<file path="src/rtl/arc4_encrypt.sv">
// ARC4 encryption engine: length-prefixed plaintext in, length-prefixed ciphertext out.
// Optional plaintext range check enabled by defining ARC4_ENC_PT_CHECK_EN.
module arc4_encrypt #(
    parameter int KEY_W   = 24,
    parameter int MAX_LEN = 255
) (
    input  logic             clk,
    input  logic             rst,
    input  logic             en,
    output logic             rdy,
    input  logic [KEY_W-1:0] key,
    output logic [7:0]       s_addr,
    output logic [7:0]       s_wrdata,
    output logic             s_wren,
    input  logic [7:0]       s_rddata,
    output logic [7:0]       pt_addr,
    input  logic [7:0]       pt_rddata,
    output logic [7:0]       ct_addr,
    output logic [7:0]       ct_wrdata,
    output logic             ct_wren,
    output logic             err
);

    localparam logic [2:0] ST_IDLE = 3'd0;
    localparam logic [2:0] ST_INIT = 3'd1;
    localparam logic [2:0] ST_KSA  = 3'd2;
    localparam logic [2:0] ST_LEN  = 3'd3;
    localparam logic [2:0] ST_PRGA = 3'd4;
    localparam logic [2:0] ST_DONE = 3'd5;

    localparam int unsigned KB      = KEY_W / 8;
    localparam logic [7:0]  LEN_CAP = 8'(MAX_LEN);

    logic [2:0]       r_state;
    logic [2:0]       r_ph;
    logic [7:0]       r_i;
    logic [7:0]       r_j;
    logic [7:0]       r_si;
    logic [7:0]       r_sj;
    logic [7:0]       r_ptk;
    logic [7:0]       r_k;
    logic [7:0]       r_len;
    logic [7:0]       r_kidx;
    logic [KEY_W-1:0] r_key;

    logic [7:0] w_kbyte;
    logic [7:0] w_j_ksa;
    logic [7:0] w_j_prga;
    logic [7:0] w_i_inc;
    logic [7:0] w_len;

    // Key bytes are big-endian: byte 0 is the most significant.
    always_comb begin
        w_kbyte = '0;
        for (int unsigned b = 0; b < KB; b++) begin
            if (r_kidx == 8'(b)) w_kbyte = r_key[KEY_W-1-8*b -: 8];
        end
    end

    assign w_j_ksa  = r_j + s_rddata + w_kbyte;
    assign w_j_prga = r_j + s_rddata;
    assign w_i_inc  = r_i + 8'd1;
    assign w_len    = (pt_rddata > LEN_CAP) ? LEN_CAP : pt_rddata;
    assign rdy      = (r_state == ST_IDLE);

`ifdef ARC4_ENC_PT_CHECK_EN
    logic r_err;
    logic w_bad;
    assign w_bad = (pt_rddata < 8'h20) || (pt_rddata > 8'h7E);
    assign err   = r_err;
`else
    assign err = 1'b0;
`endif

    // Memory controls are decoded from state/phase so read data lands in the next phase.
    always_comb begin
        s_addr    = '0;
        s_wrdata  = '0;
        s_wren    = 1'b0;
        pt_addr   = '0;
        ct_addr   = '0;
        ct_wrdata = '0;
        ct_wren   = 1'b0;
        case (r_state)
            ST_INIT: begin
                s_addr   = r_i;
                s_wrdata = r_i;
                s_wren   = 1'b1;
            end
            ST_KSA: begin
                case (r_ph)
                    3'd0: s_addr = r_i;
                    3'd1: s_addr = w_j_ksa;
                    3'd2: begin s_addr = r_i; s_wrdata = s_rddata; s_wren = 1'b1; end
                    default: begin s_addr = r_j; s_wrdata = r_si; s_wren = 1'b1; end
                endcase
            end
            ST_LEN: begin
                if (r_ph != 3'd0) begin
                    ct_wrdata = w_len;
                    ct_wren   = 1'b1;
                end
            end
            ST_PRGA: begin
                case (r_ph)
                    3'd0: begin s_addr = w_i_inc; pt_addr = r_k; end
                    3'd1: s_addr = w_j_prga;
                    3'd2: begin s_addr = r_i; s_wrdata = s_rddata; s_wren = 1'b1; end
                    3'd3: begin s_addr = r_j; s_wrdata = r_si; s_wren = 1'b1; end
                    3'd4: s_addr = r_si + r_sj;
                    default: begin
                        ct_addr   = r_k;
                        ct_wrdata = s_rddata ^ r_ptk;
                        ct_wren   = 1'b1;
                    end
                endcase
            end
            default: ;
        endcase
    end

    always_ff @(posedge clk) begin
        if (rst) begin
            r_state <= ST_IDLE;
            r_ph    <= '0;
            r_i     <= '0;
            r_j     <= '0;
            r_si    <= '0;
            r_sj    <= '0;
            r_ptk   <= '0;
            r_k     <= '0;
            r_len   <= '0;
            r_kidx  <= '0;
            r_key   <= '0;
`ifdef ARC4_ENC_PT_CHECK_EN
            r_err   <= 1'b0;
`endif
        end else begin
            case (r_state)
                ST_IDLE: begin
                    if (en) begin
                        r_key   <= key;
                        r_i     <= '0;
                        r_j     <= '0;
                        r_kidx  <= '0;
                        r_ph    <= '0;
                        r_state <= ST_INIT;
`ifdef ARC4_ENC_PT_CHECK_EN
                        r_err   <= 1'b0;
`endif
                    end
                end
                ST_INIT: begin
                    r_i <= w_i_inc;
                    if (r_i == 8'hFF) r_state <= ST_KSA;
                end
                ST_KSA: begin
                    r_ph <= r_ph + 3'd1;
                    if (r_ph == 3'd1) begin
                        r_si <= s_rddata;
                        r_j  <= w_j_ksa;
                    end else if (r_ph == 3'd3) begin
                        r_ph   <= '0;
                        r_i    <= w_i_inc;
                        r_kidx <= (r_kidx == 8'(KB - 1)) ? 8'd0 : r_kidx + 8'd1;
                        if (r_i == 8'hFF) begin
                            r_j     <= '0;
                            r_state <= ST_LEN;
                        end
                    end
                end
                ST_LEN: begin
                    r_ph <= r_ph + 3'd1;
                    if (r_ph != 3'd0) begin
                        r_len   <= w_len;
                        r_k     <= 8'd1;
                        r_ph    <= '0;
                        r_state <= (w_len == 8'd0) ? ST_DONE : ST_PRGA;
                    end
                end
                ST_PRGA: begin
                    r_ph <= r_ph + 3'd1;
                    case (r_ph)
                        3'd0: r_i <= w_i_inc;
                        3'd1: begin
                            r_si  <= s_rddata;
                            r_ptk <= pt_rddata;
                            r_j   <= w_j_prga;
`ifdef ARC4_ENC_PT_CHECK_EN
                            if (w_bad) begin
                                r_err   <= 1'b1;
                                r_ph    <= '0;
                                r_state <= ST_DONE;
                            end
`endif
                        end
                        3'd2: r_sj <= s_rddata;
                        3'd5: begin
                            r_ph <= '0;
                            if (r_k == r_len) r_state <= ST_DONE;
                            else              r_k     <= r_k + 8'd1;
                        end
                        default: ;
                    endcase
                end
                default: r_state <= ST_IDLE;
            endcase
        end
    end

endmodule

</file>
<file path="config.mk">
export PLATFORM = ihp-sg13g2
export DESIGN_NAME = arc4_encrypt
export DESIGN_NICKNAME = d
export VERILOG_FILES = /design/src/rtl/arc4_encrypt.sv
export SDC_FILE = /design/constraint.sdc
export NUM_CORES = 1
export LEC_CHECK = 0
export ABC_AREA = 1
export ABC_CLOCK_PERIOD_IN_PS = 1750
export BUFFER_PORTS_ARGS = -buffer_cell sg13g2_buf_2
export CAP_MARGIN = 30
export CORE_ASPECT_RATIO = 0.8
export CORE_MARGIN = 24
export CORE_UTILIZATION = 54
export CTS_CLUSTER_DIAMETER = 40
export DETAILED_ROUTE_END_ITERATION = 12
export GPL_ROUTABILITY_DRIVEN = 0
export PLACE_DENSITY = 0.83
export SYNTH_ARGS = -nofsm -noshare
export SYNTH_HDL_FRONTEND = slang
export SYNTH_SLANG_ARGS = --single-unit
</file>
<file path="constraint.sdc">
create_clock -name clk -period 1.75 [get_ports clk]
set_input_delay 0.175 -clock clk [delete_from_list [all_inputs] [get_ports clk]]
set_output_delay 0.175 -clock clk [all_outputs]
set_load 0.005 [all_outputs]
</file>
==> results of run 1 <==
## cell families after synthesis
kind of cell	Yosys count	share of synthesized area, %
other cells	2	0.128
buf+inv	165	9.94
simple gates	322	23.4
compound gates	242	19.7
flops	94	40.6
xor+xnor	48	6.15
## synthesized netlist by cell type
cell type        instances  area [sq um]
sg13g2_nor2b_2           2          25.4
sg13g2_nand2_2          14           152
sg13g2_nor4_1            5          54.4
sg13g2_buf_4             3          43.5
sg13g2_nor3_1           26           236
sg13g2_a21o_1            1          12.7
sg13g2_buf_8             7           165
sg13g2_and3_1            3          38.1
sg13g2_and2_1            3          27.2
sg13g2_inv_1           119           648
sg13g2_xor2_1           26           377
sg13g2_tielo             1          7.26
sg13g2_or2_1             1          9.07
sg13g2_a22oi_1          18           195
sg13g2_nor2b_1           7          63.5
sg13g2_nand3b_1          2          25.4
sg13g2_nand4_1          12           131
sg13g2_xnor2_1          22           319
sg13g2_dfrbpq_1         94          4600
sg13g2_nor2_2            5          54.4
sg13g2_tiehi             1          7.26
sg13g2_buf_2             5          45.4
sg13g2_nor2_1           65           472
sg13g2_a221oi_1          1          14.5
sg13g2_nand2b_1          9          81.6
sg13g2_and2_2            1          10.9
sg13g2_a21oi_1         110           998
sg13g2_nand2_1         135           980
sg13g2_buf_1            30           218
sg13g2_o21ai_1         112          1020
sg13g2_nand3_1          32           290
sg13g2_inv_2             1          7.26
## timing repair
item                       CTS  global route
pin swaps                   15            17
setup endpoints to repair   20            80
hold endpoints to repair     0             0
setup buffers               47            19
resized for setup           14            43
## per-stage QoR
step	TNS [ns]	total power, mW	util [%]	std cells	area [sq um]
6_report	-4.43	8.84	72.4	1199	14600
5_1_grt	-6.69	9.29	72.4	1199	14600
4_1_cts	-3.89	8.73	72.1	1215	14600
3_5_place_dp	-0.861	6.47	66.7	1156	13500
3_3_place_gp	-0.333	6.37	66.7	1156	13500
2_1_floorplan	0	5.46	-	966	12000
## worst max-delay path: cells and delay by family, from the launching register on
kind                   cells  cell delay (ns)
flip-flops                 1             0.19
AND/OR/NAND/NOR           17             1.14
buffers and inverters      4             0.42
XOR/XNOR                   1             0.19
## layout by cell type, fill, tap and decap left out, types with 2 or more instances in the layout
master	n
sg13g2_buf_1	144
sg13g2_nand2_1	126
sg13g2_inv_1	118
sg13g2_o21ai_1	112
sg13g2_a21oi_1	108
sg13g2_buf_2	104
sg13g2_tiehi	94
sg13g2_dfrbpq_1	89
sg13g2_nor2_1	59
sg13g2_nand3_1	32
sg13g2_xor2_1	26
sg13g2_nand2_2	23
sg13g2_nor3_1	23
sg13g2_xnor2_1	22
sg13g2_a22oi_1	18
sg13g2_buf_16	16
sg13g2_nand4_1	12
sg13g2_nor2_2	11
sg13g2_nand2b_1	9
sg13g2_buf_8	7
sg13g2_nor2b_1	5
sg13g2_buf_4	5
sg13g2_dfrbpq_2	5
sg13g2_inv_2	4
sg13g2_nor2b_2	4
sg13g2_nor4_1	4
sg13g2_nor3_2	3
sg13g2_and3_1	3
sg13g2_and2_1	3
sg13g2_nand3b_1	2
sg13g2_a21oi_2	2
## power breakdown
part / switching (mW) / internal (mW)
registers: 0.221 / 3.52
clock network: 0.645 / 1.37
logic: 1.85 / 1.23
total: 2.72 / 6.12
## layer usage
layer	up-vias	global-route usage, %
Metal2	2902	24.3
Metal3	250	15.1
Metal5	-	0
Metal1	3490	-
Metal4	4	0.191
## path summary, 6_finish.rpt
kind | startpoint | end | slack, ns | cells after the start
worst max-delay path | r_kidx[4]$_SDFFE_PP0P_ | s_addr[7] | -0.66 | 22
worst min-delay path | key[18] | r_key[18]$_SDFFE_PP0P_ | 0.04 | 3
worst max register to register | r_kidx[4]$_SDFFE_PP0P_ | r_j[7]$_SDFFE_PP0P_ | -0.26 | 22
worst min register to register | r_k[4]$_SDFFE_PP0P_ | r_k[4]$_SDFFE_PP0P_ | 0.31 | 2
## cell type report
| type | count | area [sq um] | share of cell area (%) |
|---|---|---|---|
| Sequential cell | 94 | 4610 | 31.6 |
| Tie cell | 95 | 689 | 4.72 |
| Clock inverter | 2 | 10.9 | 0.0745 |
| Clock buffer | 17 | 749 | 5.13 |
| Inverter | 120 | 660 | 4.52 |
| Timing Repair Buffer | 259 | 2200 | 15.1 |
| Multi-Input combinational cell | 612 | 5690 | 38.9 |
## flip-flops by register name (all words and copies together) (netlist names)
signal	cells
r_ptk	8
r_ph	3
r_key	24
r_kidx	8
r_i	8
r_len	8
r_si	8
r_j	8
r_k	8
r_state	3
r_sj	8
==> qor.txt, run 1 <==
================================================================================
Share of post-route cells with drive strength above 1                      15.5%
Antenna cell count                                                             0
Initial Util                                                               56.2%
# clock sinks                                                                 94
Number of top-level pins                                                      87
Final worst clock skew                                                0.00719 ns
Clock tree root buffer cell                                         sg13g2_buf_8
Outcome                                                             complete, but fails checks
Final hold violation count                                                     0
Global-route wire length before repair                                   42.4 mm
Power density over cell area                                         605 mW/mm^2
Sort of element at the start of the critical path                           flop
Post-CTS Hold Buffers                                                          0
Clock slew at reported path FFs                                          0.03 ns
H-Tree Depth                                                                   4
Detailed-route wire length per cell                                      22.3 um
Post-synthesis cell count                                                    873
Total number of nets in the final design                                    1242
HPWL reported at the end of detailed placement                           21.0 mm
Post-placement setup slack                                             -0.219 ns
Number of setup violations in the final report                                13
Cell Rows                                                                     33
DRT Metal2 WL                                                            14.1 mm
F_max                                                                  0.415 GHz
Post-route antenna net violation count                                         0
Data required time of the critical path                                  1.57 ns
Class of the tightest hold or removal check                         input pin to flop
Synth Warn #                                                                   1
Top metal layer carrying routed signals                                   Metal5
Vias                                                                        6646
Failing checks                                                      max-fanout violations, negative setup slack
Part of the Yosys area used for sequential elements                        40.6%
Post-route DRC violation count                                                 0
Worst supply voltage drop on vdd                                         19.9 mV
CP max stage cell                                                   sg13g2_dfrbpq_2
Number of antenna violations at the first check in global routing              0
Mapped Area                                                         0.0113 sq mm
Grt total ovfl                                                                 0
Clock Tree Buf Depth                                                           2
Pins over their fanout limit                                                   1
Maximum number of pins on one net before global-route repair                  17
Post-synthesis to final-layout area growth                                 29.0%
Maximum fanout along the worst path                                            4
Min cycle time layout                                                    2.41 ns
Mean area per synthesized cell                                        13.0 sq um
Total routing resource utilization after global routing                    9.63%
Final wirelength                                                         26.8 mm
Die X-Extent                                                              210 um
Die area                                                            0.0373 sq mm
Leakage                                                                   435 nW
Actual slew at the worst max-slew pin                                   0.376 ns
Wire length on Metal3                                                    11.5 mm
Crit path DAT                                                            2.23 ns
Ratio of routed vias to standard cells                                      5.54
Via count of the first global-routing pass                                  6670
Max-capacitance violation count                                                0
Post-route worst setup slack                                           -0.659 ns
Number of fill cells                                                         968
Unique masters post-synth                                                     32
Final period util                                                           138%
Skew-Pair Late Insertion Delay                                           0.30 ns
Critical path start-end classification                              flop to output pin
Cell-by-cell listing of the critical path                           nor2_2, nand3_1, buf_4, nor2b_2, buf_2, nand2_2, nand3_1, xor2_1, nand2_2, nand2_2, nand2_2, nand2_2, nand2_2, nand2_2, nand2_2, nand2_2, nand2_2, buf_1, nand3_1, nand3_1, nand3b_1, buf_2
Total iterations of the first detailed-routing run                             5
Routed wl Metal4                                                         1.18 mm
Input/output buffers                                                          85
Placeable core region                                               0.0202 sq mm
Number of tap cells inserted                                                   0
Slowest cell delay on critical path                                      0.19 ns
Slew margin rel.                                                           85.0%
Number of register bits inferred by synthesis                                 94
Number of buffers added by the clock tree synthesis step                      17
Category of the worst setup path capture point                        output pin
Number of DRC markers in iteration 0                                         412
TritonCTS clock tree                                                        done
Setup repair after global routing missed its margin                          yes
Die boundary height                                                       178 um
Top cell by count, worst path                                       sg13g2_nand2_2
Number of max-slew violations in the final report                              0
Worst hold margin                                                      0.0393 ns
================================================================================
Note: power is estimated with default switching activity, not from simulation.
==> run 2: changes to the inputs <==
--- a/config.mk
+++ b/config.mk
@@ -5,7 +5,6 @@
 export SDC_FILE = /design/constraint.sdc
 export NUM_CORES = 1
 export LEC_CHECK = 0
-export ABC_AREA = 1
 export ABC_CLOCK_PERIOD_IN_PS = 1750
 export BUFFER_PORTS_ARGS = -buffer_cell sg13g2_buf_2
 export CAP_MARGIN = 30
@@ -15,7 +14,7 @@
 export CTS_CLUSTER_DIAMETER = 40
 export DETAILED_ROUTE_END_ITERATION = 12
 export GPL_ROUTABILITY_DRIVEN = 0
-export PLACE_DENSITY = 0.83
+export PLACE_DENSITY = 0.82
 export SYNTH_ARGS = -nofsm -noshare
 export SYNTH_HDL_FRONTEND = slang
 export SYNTH_SLANG_ARGS = --single-unit
==> qor.txt, run 2 <==
==================================================================================
Outcome                                                               complete, but fails checks
Failing checks                                                        max-fanout violations, negative setup slack
Flip-flop count of the largest register, all copies and words added             24   unchanged
Unique masters post-synth                                                       38   +19%
Max-capacitance violation count                                                  0   unchanged
Maximum number of pins on one net before global-route repair                    17   unchanged
Total routing resource utilization after global routing                      9.69%   +0.058 points
XOR/XNOR share of the synthesized area                                       6.73%   +0.58 points
Die X-Extent                                                                220 um   +4.6%
Via count of the first global-routing pass                                    7269   +9.0%
Commonest non-fill, non-tap cell in the layout                        sg13g2_nand2_1
Power density over cell area                                           361 mW/mm^2   -40%
Post-synthesis cell count                                                      960   +10%
Share of post-route cells with drive strength above 1                        13.7%   -1.8 points
Cell count after placement                                                    1217   +5.3%
Post-route antenna net violation count                                           0   unchanged
Pwr Total                                                                  5.71 mW   -35%
Number of tap cells inserted                                                     0   unchanged
Mapped Area                                                           0.0127 sq mm   +12%
HPWL reported at the end of detailed placement                             23.3 mm   +11%
Die area                                                              0.0407 sq mm   +9.2%
Final wirelength                                                           29.9 mm   +12%
Setup TNS                                                                 -2.29 ns   +2.14 ns
Top cell type by total area after synthesis                           sg13g2_dfrbpq_1
Leakage                                                                     520 nW   +20%
Critical path start-end classification                                flop to output pin
Multiplexer fraction of the synthesized cell area                            2.57%   +2.6 points
Clock slew at reported path FFs                                            0.03 ns   about the same
F_max                                                                    0.449 GHz   +8.2%
Mean area per synthesized cell                                          13.3 sq um   +2.1%
Post-CTS Hold Buffers                                                            0   unchanged
Pins over their fanout limit                                                     1   unchanged
Setup repair after global routing missed its margin                            yes
Fraction of power consumed by combinational cells                            11.1%   -24 points
Share of Yosys cell area claimed by the top area cell type                   36.2%   -4.5 points
Wire length on Metal3                                                      12.9 mm   +13%
Skew-Pair Late Insertion Delay                                             0.30 ns   about the same
Input/output buffers                                                            85   unchanged
TritonCTS clock tree                                                          done
Routed wl Metal4                                                           1.92 mm   +63%
Sequential Power Share                                                       52.9%   +11 points
Synth Warn #                                                                     1   unchanged
Antenna cell count                                                               0   unchanged
Top-count cell post-synth                                             sg13g2_nand2_1
Clock Tree Buf Depth                                                             2   unchanged
Data required time of the critical path                                    1.57 ns   about the same
Category of the worst setup path capture point                          output pin
Number of antenna violations at the first check in global routing                0   unchanged
P_sw                                                                       1.09 mW   -60%
Post-synthesis to final-layout area growth                                   24.1%
Min cycle time layout                                                      2.23 ns   -0.182 ns
Largest register by flop count                                               r_key
Simple-gate portion of the synthesized area                                  28.5%   +5.1 points
Class of the tightest hold or removal check                           input pin to flop
Number of top-level pins                                                        87   unchanged
Vias                                                                          7559   +14%
Clock tree root buffer cell                                           sg13g2_buf_8
Post-placement setup slack                                               -0.204 ns   +0.0145 ns
Sort of element at the start of the critical path                             flop
Commonest cells in the synthesized netlist                            184 x sg13g2_nand2_1, 104 x sg13g2_a21oi_1, 94 x sg13g2_dfrbpq_1
Slew margin rel.                                                             80.4%   -4.6 points
Placeable core region                                                 0.0227 sq mm   +12%
Post-route DRC violation count                                                   0   unchanged
Maximum fanout along the worst path                                              3   -1
Grt total ovfl                                                                   0   unchanged
Slowest cell delay on critical path                                        0.24 ns   +0.05 ns
CP max stage cell                                                     sg13g2_a221oi_1
Compound-gate portion of the synthesized area                                18.1%   -1.6 points
Cell-by-cell listing of the critical path                             mux2_1, a22oi_1, a221oi_1, o21ai_1, nand3_1, a221oi_1, buf_2, or3_1, a21oi_2, o21ai_1, nand3b_1, buf_2
P_int                                                                      4.62 mW   -25%
Total iterations of the first detailed-routing run                               7   +2
Top area cells in the synthesized netlist                             sg13g2_dfrbpq_1 36%, sg13g2_nand2_1 10%, sg13g2_a21oi_1 7.4%
Crit path DAT                                                              2.05 ns   -0.18 ns
Die boundary height                                                         185 um   +4.4%
Ratio of routed vias to standard cells                                        5.96   +7.5%
Detailed-route wire length per cell                                        23.6 um   +5.7%
Number of buffers added by the clock tree synthesis step                        17   unchanged
DRT Metal2 WL                                                              15.1 mm   +6.9%
Number of setup violations in the final report                                   8   -5
# clock sinks                                                                   94   unchanged
Most frequent cells in the layout                                     179 x sg13g2_nand2_1, 178 x sg13g2_buf_1, 110 x sg13g2_buf_2
Number of max-slew violations in the final report                                0   unchanged
Part of the Yosys area used for sequential elements                          36.2%   -4.5 points
Cell Rows                                                                       35   +6.1%
Setup slack of the most critical reg-to-reg path                          -0.09 ns   +0.17 ns
Final period util                                                             127%   -10 points
Clock Power Share                                                            36.0%   +13 points
H-Tree Depth                                                                     4   unchanged
Post-route worst setup slack                                             -0.477 ns   +0.182 ns
Finished Core Util                                                           69.7%   -2.8 points
Actual slew at the worst max-slew pin                                     0.492 ns   +0.117 ns
Number of register bits inferred by synthesis                                   94   unchanged
Top metal layer carrying routed signals                                     Metal5
Final hold violation count                                                       0   unchanged
Switching power as a share of total power                                    19.1%   -12 points
Largest family of logic cells by synthesized area                     simple AND/OR/NAND/NOR gates
Initial Util                                                                 56.1%   about the same
Global-route wire length before repair                                     46.3 mm   +9.3%
Final worst clock skew                                                  0.00983 ns   +0.00265 ns
Worst supply voltage drop on vdd                                           7.16 mV   -64%
Most used DFF post-synth                                              sg13g2_dfrbpq_1
Number of DRC markers in iteration 0                                           555   +35%
Total number of nets in the final design                                      1311   +5.6%
Final cell count without fillers                                              1268   +5.8%
==================================================================================
-- run 2: final timing paths --
check	cells after the start	start	end
max	12	r_kidx[1]$_SDFFE_PP0P_	s_addr[6]
min	3	key[4]	r_key[4]$_SDFFE_PP0P_
max reg2reg	11	r_j[1]$_SDFFE_PP0P_	r_j[7]$_SDFFE_PP0P_
min reg2reg	2	r_key[7]$_SDFFE_PP0P_	r_key[7]$_SDFFE_PP0P_
-- run 2: layout make-up --
class	count	area, sq um
clock inverter	2	10.9
timing repair buffer	293	2380
multi-input combinational	748	7240
fill	1119	6880
sequential	94	4620
inverter	19	107
clock buffer	17	749
tie	95	689
-- run 2: power groups by stage --
stage | clock [mW] | sequential [mW] | combinational, mW
6_report | 2.06 | 3.02 | 0.633
3_5_place_dp | 0 | 3.04 | 0.575
4_1_cts | 2.08 | 3.02 | 0.613
2_1_floorplan | 0 | 3.02 | 0.399
5_1_grt | 2.16 | 3.02 | 0.702
3_3_place_gp | 0 | 3.04 | 0.557
-- run 2: logic make-up after synthesis --
logic type | count (synthesis)
xor+xnor | 59
mux | 18
compound gates | 236
other cells | 2
buf+inv | 116
flops | 94
simple gates | 435
-- run 2: what timing repair did --
action,4_1_cts,5_1_grt
hold endpoints to repair,0,0
setup endpoints to repair,41,49
resized for setup,23,28
pin swaps,31,45
setup buffers,24,18
cloned,0,0
-- run 2: through the flow --
step | instance area [sq um] | hold slack (ns)
5_1_grt | 15800 | 0.00166
3_3_place_gp | 14600 | 0.287
2_1_floorplan | 13400 | 0.275
6_report | 15800 | 0.0424
3_5_place_dp | 14600 | 0.292
4_1_cts | 15600 | 0.0273
-- run 2: worst max-delay path: cells and delay by family, from the launching register on --
family | cells | cell delay [ns]
AOI/OAI and AO/OA | 6 | 0.80
buffers and inverters | 2 | 0.24
DFF | 1 | 0.20
muxes | 1 | 0.17
and+or+nand+nor | 3 | 0.35
-- run 2: metal layers --
metal   global-route usage, %  vias up
Metal5                      0        -
Metal4                  0.231        6
Metal3                   15.1      344
Metal2                   24.5     3364
Metal1                      -     3845
==> run 3: changes to the inputs <==
--- a/config.mk
+++ b/config.mk
@@ -15,6 +15,7 @@
 export DETAILED_ROUTE_END_ITERATION = 12
 export GPL_ROUTABILITY_DRIVEN = 0
 export PLACE_DENSITY = 0.82
+export REMOVE_ABC_BUFFERS = 1
 export SYNTH_ARGS = -nofsm -noshare
 export SYNTH_HDL_FRONTEND = slang
 export SYNTH_SLANG_ARGS = --single-unit
==> qor.txt, run 3 (synthesis results as in run 2) <==
==================================================================================
Largest register by flop count                                               r_key
Post-synthesis to final-layout area growth                                   24.4%
Leakage                                                                     522 nW   +0.32%
Input/output buffers                                                            85   unchanged
P_int                                                                      4.63 mW   +0.29%
Number of antenna violations at the first check in global routing                0   unchanged
Vias                                                                          7678   +1.6%
Final hold violation count                                                       0   unchanged
TritonCTS clock tree                                                          done
Final cell count without fillers                                              1267   -0.079%
Routed wl Metal4                                                           2.12 mm   +10%
Maximum fanout along the worst path                                              4   +1
Fraction of power consumed by combinational cells                            11.6%   +0.5 points
Clock Tree Buf Depth                                                             2   unchanged
Min cycle time layout                                                      2.36 ns   +0.133 ns
Switching power as a share of total power                                    19.3%   +0.19 points
Class of the tightest hold or removal check                           input pin to flop
Post-route worst setup slack                                             -0.610 ns   -0.133 ns
Via count of the first global-routing pass                                    7515   +3.4%
Placeable core region                                                 0.0227 sq mm   unchanged
H-Tree Depth                                                                     4   unchanged
Share of post-route cells with drive strength above 1                        15.2%   +1.5 points
Top metal layer carrying routed signals                                     Metal5
Total iterations of the first detailed-routing run                               4   -3
DRT Metal2 WL                                                              15.2 mm   +0.98%
Number of fill cells                                                          1104   -1.3%
Most frequent cells in the layout                                     177 x sg13g2_nand2_1, 165 x sg13g2_buf_1, 122 x sg13g2_buf_2
Die area                                                              0.0407 sq mm   unchanged
R2R cell count                                                                  15   +4
Number of buffers added by the clock tree synthesis step                        17   unchanged
Ratio of routed vias to standard cells                                        6.06   +1.7%
Actual slew at the worst max-slew pin                                     0.452 ns   -0.0402 ns
Cell count after placement                                                    1222   +0.41%
Max-capacitance violation count                                                  0   unchanged
Number of tap cells inserted                                                     0   unchanged
Pins over their fanout limit                                                     1   unchanged
Number of top-level pins                                                        87   unchanged
Wire length on Metal3                                                      14.6 mm   +13%
Number of DRC markers in iteration 0                                           618   +11%
Die X-Extent                                                                220 um   unchanged
Crit path DAT                                                              2.19 ns   +0.14 ns
Setup repair after global routing missed its margin                            yes
P_sw                                                                       1.11 mW   +1.5%
Commonest non-fill, non-tap cell in the layout                        sg13g2_nand2_1
Worst reg2reg endpoint                                                r_j[6]$_SDFFE_PP0P_
Start of the worst register-to-register path                          r_kidx[1]$_SDFFE_PP0P_
Clock tree root buffer cell                                           sg13g2_buf_8
Initial Util                                                                 56.1%   unchanged
Post-route DRC violation count                                                   0   unchanged
Worst Hold Depth                                                                 3   unchanged
Power density over cell area                                           362 mW/mm^2   +0.24%
Failing checks                                                        max-fanout violations, negative setup slack
Clock Power Share                                                            35.8%   -0.2 points
Setup TNS                                                                 -3.16 ns   -0.865 ns
Final worst clock skew                                                  0.00363 ns   -0.00620 ns
Setup slack of the most critical reg-to-reg path                          -0.25 ns   -0.16 ns
Maximum number of pins on one net before global-route repair                    17   unchanged
Final wirelength                                                           32.0 mm   +7.0%
HPWL reported at the end of detailed placement                             25.2 mm   +8.4%
Final period util                                                             135%   +7.6 points
# clock sinks                                                                   94   unchanged
Die boundary height                                                         185 um   unchanged
Clock slew at reported path FFs                                            0.03 ns   about the same
Flip-flop count of the largest register, all copies and words added             24   unchanged
F_max                                                                    0.424 GHz   -5.6%
Detailed-route wire length per cell                                        25.3 um   +7.1%
Slew margin rel.                                                             82.0%   +1.6 points
Launch point of the worst hold path                                        key[15]
Sort of element at the start of the critical path                             flop
Total routing resource utilization after global routing                      10.5%   +0.78 points
Total number of nets in the final design                                      1310   -0.076%
Number of max-slew violations in the final report                                0   unchanged
Number of setup violations in the final report                                  10   +2
Sink of the worst hold path                                           r_key[15]$_SDFFE_PP0P_
Skew-Pair Late Insertion Delay                                             0.30 ns   about the same
Category of the worst setup path capture point                          output pin
Worst supply voltage drop on vdd                                           7.90 mV   +10%
Grt total ovfl                                                                   0   unchanged
Data required time of the critical path                                    1.57 ns   about the same
Antenna cell count                                                               0   unchanged
Critical path start-end classification                                flop to output pin
Outcome                                                               complete, but fails checks
Global-route wire length before repair                                     49.3 mm   +6.3%
Post-route antenna net violation count                                           0   unchanged
Sequential Power Share                                                       52.6%   -0.3 points
Cell Rows                                                                       35   unchanged
==================================================================================
-- run 3: changes by cell type in the layout (fill, tap and decap cells not counted), moves of 3 or more --
cell | before | now
sg13g2_buf_1 | 178 | 165
sg13g2_buf_2 | 110 | 122
sg13g2_nor2_1 | 71 | 68
sg13g2_nor2_2 | 9 | 12
sg13g2_nor3_1 | 26 | 29
sg13g2_nor3_2 | 5 | 2
-- run 3: worst max-delay path, cell delays in order, from the launching register on --
cell and delay (ns):
sg13g2_dfrbpq_2 0.20, sg13g2_mux2_1 0.16, sg13g2_a22oi_1 0.14, sg13g2_buf_2 0.14
sg13g2_nor2_2 0.04, sg13g2_o21ai_1 0.11, sg13g2_nand3_1 0.14, sg13g2_a221oi_1 0.25
sg13g2_buf_1 0.14, sg13g2_o21ai_1 0.08, sg13g2_and3_1 0.10, sg13g2_o21ai_1 0.14
sg13g2_nand3b_1 0.14, sg13g2_buf_2 0.11
-- run 3: cell type report --
type | count | area [sq um] | share of cell area, %
clock buffer | 17 | 749 | 4.73
clock inverter | 2 | 10.9 | 0.0687
inverter | 19 | 111 | 0.699
multi-input combinational | 748 | 7250 | 45.8
sequential | 94 | 4620 | 29.2
tie | 95 | 689 | 4.35
timing repair buffer | 292 | 2400 | 15.2
-- run 3: how the worst max path moves through the flow --
stage                                start   endpoint  slack (ns)  cells past startpoint
finish              r_kidx[1]$_SDFFE_PP0P_  s_addr[6]       -0.61                     13
global route           r_j[1]$_SDFFE_PP0P_  s_addr[6]       -0.76                     12
CTS                 r_kidx[1]$_SDFFE_PP0P_  s_addr[6]       -0.53                     13
detailed placement             s_rddata[1]  s_addr[7]       -0.28                     14
global placement               s_rddata[1]  s_addr[6]       -0.21                     13
floorplan           r_kidx[1]$_SDFFE_PP0P_  s_addr[7]       -0.21                     10
-- run 3: stage by stage --
stage / hold WS [ns] / utilization, % / power [mW] / worst slack [ns] / area (sq um)
after global routing: 0.0219 / 69.9 / 5.92 / -0.764 / 15800
after floorplan: 0.228 / - / 3.36 / -0.210 / 12500
after detailed placement: 0.290 / 64.5 / 3.63 / -0.276 / 14600
final: 0.0476 / 69.9 / 5.74 / -0.610 / 15800
after global placement: 0.289 / 64.5 / 3.61 / -0.213 / 14600
after CTS: 0.0226 / 68.6 / 5.70 / -0.533 / 15500
-- run 3: repair_timing --
action                                 CTS  global route
endpoints found under the hold margin    0             0
hold buffers                             0             0
setup endpoints to repair               28            50
pin swaps                               12            34
resized for setup                       23            49
setup buffers                           10            21
-- run 3: per-layer routing --
metal	global-route usage (%)	vias up
Metal5	0	-
Metal4	0.307	11
Metal3	17.4	373
Metal2	25.1	3462
Metal1	-	3832
-- run 3: power groups by stage --
| stage | registers (mW) | clock network, mW | logic (mW) |
|---|---|---|---|
| detailed placement | 3.04 | 0 | 0.587 |
| global placement | 3.04 | 0 | 0.570 |
| floorplan | 3.04 | 0 | 0.323 |
| CTS | 3.01 | 2.08 | 0.607 |
| finish | 3.02 | 2.05 | 0.667 |
| global route | 3.02 | 2.17 | 0.732 |
